===== config.mk =====
export PLATFORM = ihp-sg13g2
export DESIGN_NAME = fb_fetch
export DESIGN_NICKNAME = d
export VERILOG_FILES = /design/src/rtl/fb_fetch.sv
export SDC_FILE = /design/constraint.sdc
export NUM_CORES = 1
export LEC_CHECK = 0
export BUFFER_PORTS_ARGS = -buffer_cell sg13g2_buf_2
export CAP_MARGIN = 40
export CORE_AREA = 18 18 338 341
export DETAILED_ROUTE_END_ITERATION = 6
export DIE_AREA = 0 0 356 359
export GPL_TIMING_DRIVEN = 0
export PLACE_DENSITY = 0.86
export SLEW_MARGIN = 20
export SYNTH_ARGS = -nofsm -noshare
export SYNTH_HDL_FRONTEND = slang
export SYNTH_SLANG_ARGS = --single-unit

===== constraint.sdc =====
create_clock -name clkSYS -period 5.22 [get_ports clkSYS]
set_input_delay 0.522 -clock clkSYS [delete_from_list [all_inputs] [get_ports clkSYS]]
set_output_delay 0.522 -clock clkSYS [all_outputs]
set_load 0.1 [all_outputs]

===== src/rtl/fb_fetch.sv =====
// ============================================================================
// fb_fetch : framebuffer fetch unit, RGB565 burst fetch into a FIFO, 24-bit
//            pixel out per strobe, sticky underrun/overrun flags.
// Revision : 1.0
// ============================================================================
`default_nettype none

module fb_fetch #(
    parameter int DEPTH_N = 5,
    parameter int BURST   = 4,
    parameter int AW      = 24
) (
    input  logic               clkSYS,
    input  logic               reset,
    input  logic               frame,
    input  logic               pixel,
    input  logic [AW-1:0]      base,
    input  logic [AW-1:0]      words,
    output logic               req,
    output logic [AW-1:0]      addr,
    input  logic               rdy,
    input  logic               ifrdy,
    input  logic [15:0]        data,
    output logic [23:0]        out,
    output logic [DEPTH_N:0]   level,
    output logic               underrun,
    output logic               overrun,
    input  logic               clr_err
);

    localparam int                SLOTS    = 2 ** DEPTH_N;
    localparam logic [DEPTH_N:0]  FULL_CNT = (DEPTH_N+1)'(SLOTS);
    localparam logic [DEPTH_N:0]  REQ_MAX  = (DEPTH_N+1)'(SLOTS - BURST);
    localparam logic [DEPTH_N:0]  BURST_L  = (DEPTH_N+1)'(BURST);
    localparam logic [DEPTH_N:0]  ONE_L    = (DEPTH_N+1)'(1);
    localparam logic [AW-1:0]     BURST_A  = AW'(BURST);

    logic [15:0]          mem [SLOTS];
    logic [DEPTH_N-1:0]   head;
    logic [DEPTH_N-1:0]   tail;
    logic [DEPTH_N:0]     count;
    logic [AW-1:0]        offset;
    logic [AW-1:0]        base_q;
    logic [AW-1:0]        words_q;
    logic                 done;

    logic                 full;
    logic                 empty;
    logic                 accept;
    logic                 pop_ok;
    logic                 push_ok;
    logic                 under_ev;
    logic                 over_ev;
    logic [AW-1:0]        next_off;

    function automatic logic [23:0] expand(input logic [15:0] w);
        return {w[15:11], w[15:13], w[10:5], w[10:9], w[4:0], w[4:2]};
    endfunction

    assign full     = (count == FULL_CNT);
    assign empty    = (count == '0);
    // Request decodes only registered state and frame; rdy merely qualifies acceptance.
    assign req      = ~frame & ~done & (words_q != '0) & (level <= REQ_MAX);
    assign accept   = req & rdy;
    assign addr     = base_q + offset;
    assign next_off = offset + BURST_A;

    // A pop at full frees the slot being written, so push and pop coexist.
    assign pop_ok   = ~frame & pixel & ~empty;
    assign under_ev = ~frame & pixel & empty;
    assign push_ok  = ~frame & ifrdy & (~full | pop_ok);
    assign over_ev  = ~frame & ifrdy & full & ~pop_ok;

    always_ff @(posedge clkSYS) begin
        if (push_ok) begin
            mem[head] <= data;
        end
    end

    always_ff @(posedge clkSYS) begin
        if (reset) begin
            head     <= '0;
            tail     <= '0;
            count    <= '0;
            level    <= '0;
            offset   <= '0;
            base_q   <= '0;
            words_q  <= '0;
            done     <= 1'b1;
            out      <= '0;
            underrun <= 1'b0;
            overrun  <= 1'b0;
        end else begin
            underrun <= (underrun & ~clr_err) | under_ev;
            overrun  <= (overrun & ~clr_err) | over_ev;
            if (frame) begin
                head    <= '0;
                tail    <= '0;
                count   <= '0;
                level   <= '0;
                offset  <= '0;
                done    <= 1'b0;
                base_q  <= base;
                words_q <= words;
            end else begin
                if (push_ok) begin
                    head <= head + 1'b1;
                end
                if (pop_ok) begin
                    tail <= tail + 1'b1;
                    out  <= expand(mem[tail]);
                end else if (under_ev) begin
                    out  <= '0;
                end
                count <= count + (DEPTH_N+1)'(push_ok) - (DEPTH_N+1)'(pop_ok);

                if (accept && pop_ok) begin
                    level <= level + BURST_L - ONE_L;
                end else if (accept) begin
                    level <= level + BURST_L;
                end else if (pop_ok) begin
                    level <= level - ONE_L;
                end

                if (accept) begin
                    offset <= next_off;
                    if (next_off == words_q) begin
                        done <= 1'b1;
                    end
                end
            end
        end
    end

endmodule

`default_nettype wire


# == Yosys cells after proc, flatten, opt, wreduce, memory -nomap -nowiden ==
# Memories as Yosys holds them, arrays and structs flattened. A register that Yosys moved wholly into a read port is not among the register bits.
# Cells that the tools add are included.
# word_totals
regBits,121
ram_bits,512
input_bits,71
mem_count,1
# memory_table
name,depth,word_bits,rd,rd_clocked_by_memory_dff,write_ports,line_no,rtl
mem,32,16,1,1,1,38,logic [15:0] mem [SLOTS];
# classes
n_addsub,9
n_lt_le_gt_ge,1
n_eq_ne,2
mux,12
bitwise_logic,22
reduce_logical,10
# op_table
operator,count
24-bit two-way mux,2
24-bit adder,1
"24-bit by 3-bit adder with 24-bit output, second input constant",1
24-bit == test,1
24-bit nonzero test,1
6-bit two-way mux,3
1-bit bitwise AND,13
"6-bit by 1-bit subtractor with 6-bit output, second input constant",2
"5-bit by 1-bit adder with 5-bit output, second input constant",2
5-bit two-way mux,2
6-bit by 1-bit adder with 6-bit output,1
"6-bit by 3-bit adder with 6-bit output, second input constant",1
"6-bit == test, second input constant",1
"6-bit by 5-bit <= comparator with 1-bit output, second input constant",1
6-bit zero test,1
1-bit inverter,6
2-bit nonzero test,3
6-bit by 1-bit subtractor with 6-bit output,1
1-bit two-way mux,5
2-bit AND reduction,2
1-bit bitwise OR,3
3-bit nonzero test,1
2-bit OR reduction,1
1-bit logical AND,1

# == Longest topological paths before layout ==
# depth
word_depth,7
mapped_depth,15

# == Worst setup path before layout ==
# No wires, ideal clock.
# synth_path
path_type,register to output
from,register offset[3]
to,output addr[22]
t_arrival_ns,2.236
setup_slack_ns,2.462
path_stages_with_launch,16
cell_sequence,dfrbpq_1 > buf_16 > nand2_2 > a221oi_1 > or3_1 > buf_4 > a221oi_1 > buf_2 > nand3b_1 > nand3_1 > a221oi_1 > o21ai_1 > nand4_1 > buf_8 > a21oi_2 > xnor2_1
# synth_between
elab_chain_cells,1
# synth_lines
element,line_no,rtl
start: declaration,42,logic [AW-1:0] offset;
start signal: assignment,126,offset <= next_off;
24-bit adder,65,assign addr = base_q + offset;
end: declaration,20,"output logic [AW-1:0] addr,"
# Every way passes these cells.

# == Worst setup path after layout ==
# layout_path
from,register offset[4]
to,output addr[23]
# Same word-level chain as after synthesis.

==> reports/results.ini <==
[clocking]
cts_hold_buf = 0
clkTransAtPathRegs_ps = 20
cts_buffer_depth = 3
cts_setup_buffers = 0
cts_resized = 0
root_buffer = buf_16
htreeDepth = 4
tritoncts = done
cts_buffers = 96
clock_latency_ps = 340
cts.sinks = 628

[routing]
drt-total-wl_um = 122400
drtIter0Drc = 1200
dr_wl_metal3_um = 55560
wl_per_cell_um = 36.96
drcViolationCount = 0
vias_per_cell = 6.262
via_count = 20746
route.metal4.wl_um = 5251
wirelength_metal2_um = 61500
ant_nets = 0
drtPass1Iterations = 5

[yosys]
postSynthAreaPerCell_um2 = 24.03
synthFlopType = dfrbpq_1
ys_types = 40
ys_warn_count = 1
ys_seq_elements = 628
seq_area_frac_synth = 0.5521
netlist_area_um2 = 55730
syn_inst = 2319

[power]
p_leak_nw = 2723
vdd_drop_max_mv = 3.610
p_per_area_nw_per_um2 = 167.8
p_total_mw = 11.21

[layout]
syn_to_final_growth_pct = 19.93
drive_gt1_frac = 0.08904
diodes = 0
fin_nets = 3384

[worst_setup_path]
r2r_setup_slack_ps = 2190
path_max_fanout = 8
critPathKind = reg2out
cp-start-kind = flip-flop
critPathCaptureType = output pin
required_ps = 4700
critical_path_arrival_ps = 2770

[sta]
rsz0062_at_grt = false
drv_slew = 0
period_needed_ps = 3295
finalHoldViolCount = 0
drv_fanout = 1
maxSlewHeadroom = 0.7315
finalSetupViolCount = 0
finClkSkew_ps = 12.76
min_period_over_period = 0.6312
worst_pin_slew_ps = 673.1
fmax_mhz = 303.5
setup_tns_ps = 0

[place]
io_buffers = 108
dpl.hpwl_um = 97160
routabilityCongestion = 0.4812

[global_route]
grt_use_metal3 = 0.2002
grt_pass1_wl_um = 177500
grt_max_degree = 17
grt_antenna_before_repair = 0
top_usage_layer = Metal2
grt_overflow = 0
use_metal2 = 0.2982
grt_pass1_vias = 21553
grtUsagemetal4 = 0.007714
grt_util_all_layers = 0.1238

[floorplan]
die_w_um = 356
core-area_um2 = 102700
num_io_pins = 128
num_rows = 85
initial_utilization = 0.5426
die_y_um = 359
taps = 0
die_area_um2 = 127800

[status]
violations = max-fanout violations
outcome = complete, but fails checks

[hold_path]
hold_class = reg2reg

[job]
cap_violations = 0

## final timing paths
check,endpoint,cells past startpoint,startpoint
max,addr[23],17,offset[4]
min,base_q[0],2,base_q[0]
max reg2reg,out[21],11,flip-flop
min reg2reg,base_q[0],2,base_q[0]
## Yosys cell counts, types with 3 or more instances
cell type	number	area [um^2]
nand3b_1	7	88.91
o21ai_1	29	263.1
nand4_1	8	87.09
buf_8	6	141.5
nand2_1	108	783.8
and3_1	3	38.10
nor4_1	14	152.4
nand2b_1	60	544.3
xor2_1	36	522.5
buf_4	22	319.3
a21o_1	9	114.3
buf_2	51	462.7
dfrbpq_1	628	30760
a21oi_1	79	716.7
nand3_1	31	281.2
inv_1	19	103.4
mux2_1	561	10180
buf_1	211	1531
mux4_1	149	5677
nor2b_1	14	127.0
a221oi_1	7	101.6
nor3_1	22	199.6
xnor2_1	65	943.5
or2_1	16	145.2
nor2_1	110	798.3
a22oi_1	23	249.5
and2_1	13	117.9
and4_1	4	58.06
## per-layer routing
metal / part of all wire / vias to the layer above
Metal1: - / 10239
Metal2: 0.50 / 9827
Metal3: 0.45 / 664
Metal4: 0.043 / 16
Metal5: 0.0010 / -
## metrics by stage
stage	cells	hold slack (ps)	util	area (um^2)	setup WS (ps)
2_1_floorplan	2946	281.4	-	60280	2462
3_3_place_gp	3054	295.7	0.5964	61260	2512
3_5_place_dp	3214	309.5	0.6077	62420	2208
4_1_cts	3312	309.8	0.6507	66830	1918
5_1_grt	3313	292.0	0.6507	66840	1696
6_report	3313	312.9	0.6507	66840	1925
## cells by family after synthesis
family | synth area share
compound gates | 0.02645
xor+xnor | 0.02631
buf+inv | 0.04672
flops | 0.5521
mux | 0.2845
other cells | 0.0001302
simple gates | 0.06381
## report_power, final
group	switching (mW)	internal, mW
Combinational	0.281	0.152
Sequential	0.0310	6.61
Clock	1.43	2.70
Total	1.74	9.47
## worst max-delay path: stages, from the launching register on
cell and delay (ps):
dfrbpq_1 200, buf_8 90, buf_1 160, nand2_1 80, a221oi_1 160, or3_1 130, buf_4 100, a221oi_1 90
buf_2 140, nand3b_1 140, a21oi_1 130, a221oi_1 100, o21ai_1 150, nand4_1 200, buf_8 130, o21ai_1 40
and4_1 170, buf_2 220
## cell usage in the layout, fill, tap and decap left out, types with 16 or more instances in the layout
cell type / instances
or2_1: 16
buf_2: 159
nor2_1: 110
xnor2_1: 65
buf_4: 22
nand3_1: 31
nand2b_1: 60
mux4_1: 149
inv_1: 19
a22oi_1: 23
xor2_1: 36
dfrbpq_1: 628
nand2_1: 108
a21oi_1: 79
buf_16: 98
o21ai_1: 29
mux2_1: 561
tiehi: 628
buf_1: 372
nor3_1: 22
## flip-flops by register name, summed over array words and instances, names as in the netlist, named ones only
register and flops:
mem 512, base_q 24, words_q 24, offset 22, out 16, count 6, level 6, head 5
tail 5, done 1, overrun 1, underrun 1
## final cells by class
type / count / area [um^2]
inverter: 19 / 103.4
tie: 628 / 4558
clock buffer: 97 / 4400
timing repair buffer: 269 / 2148
sequential: 628 / 30770
multi-input combinational: 1380 / 22350
buffer: 291 / 2500
fill: 4442 / 35870
clock inverter: 1 / 10.89
No activity file was read; power rests on OpenSTA's default activity.
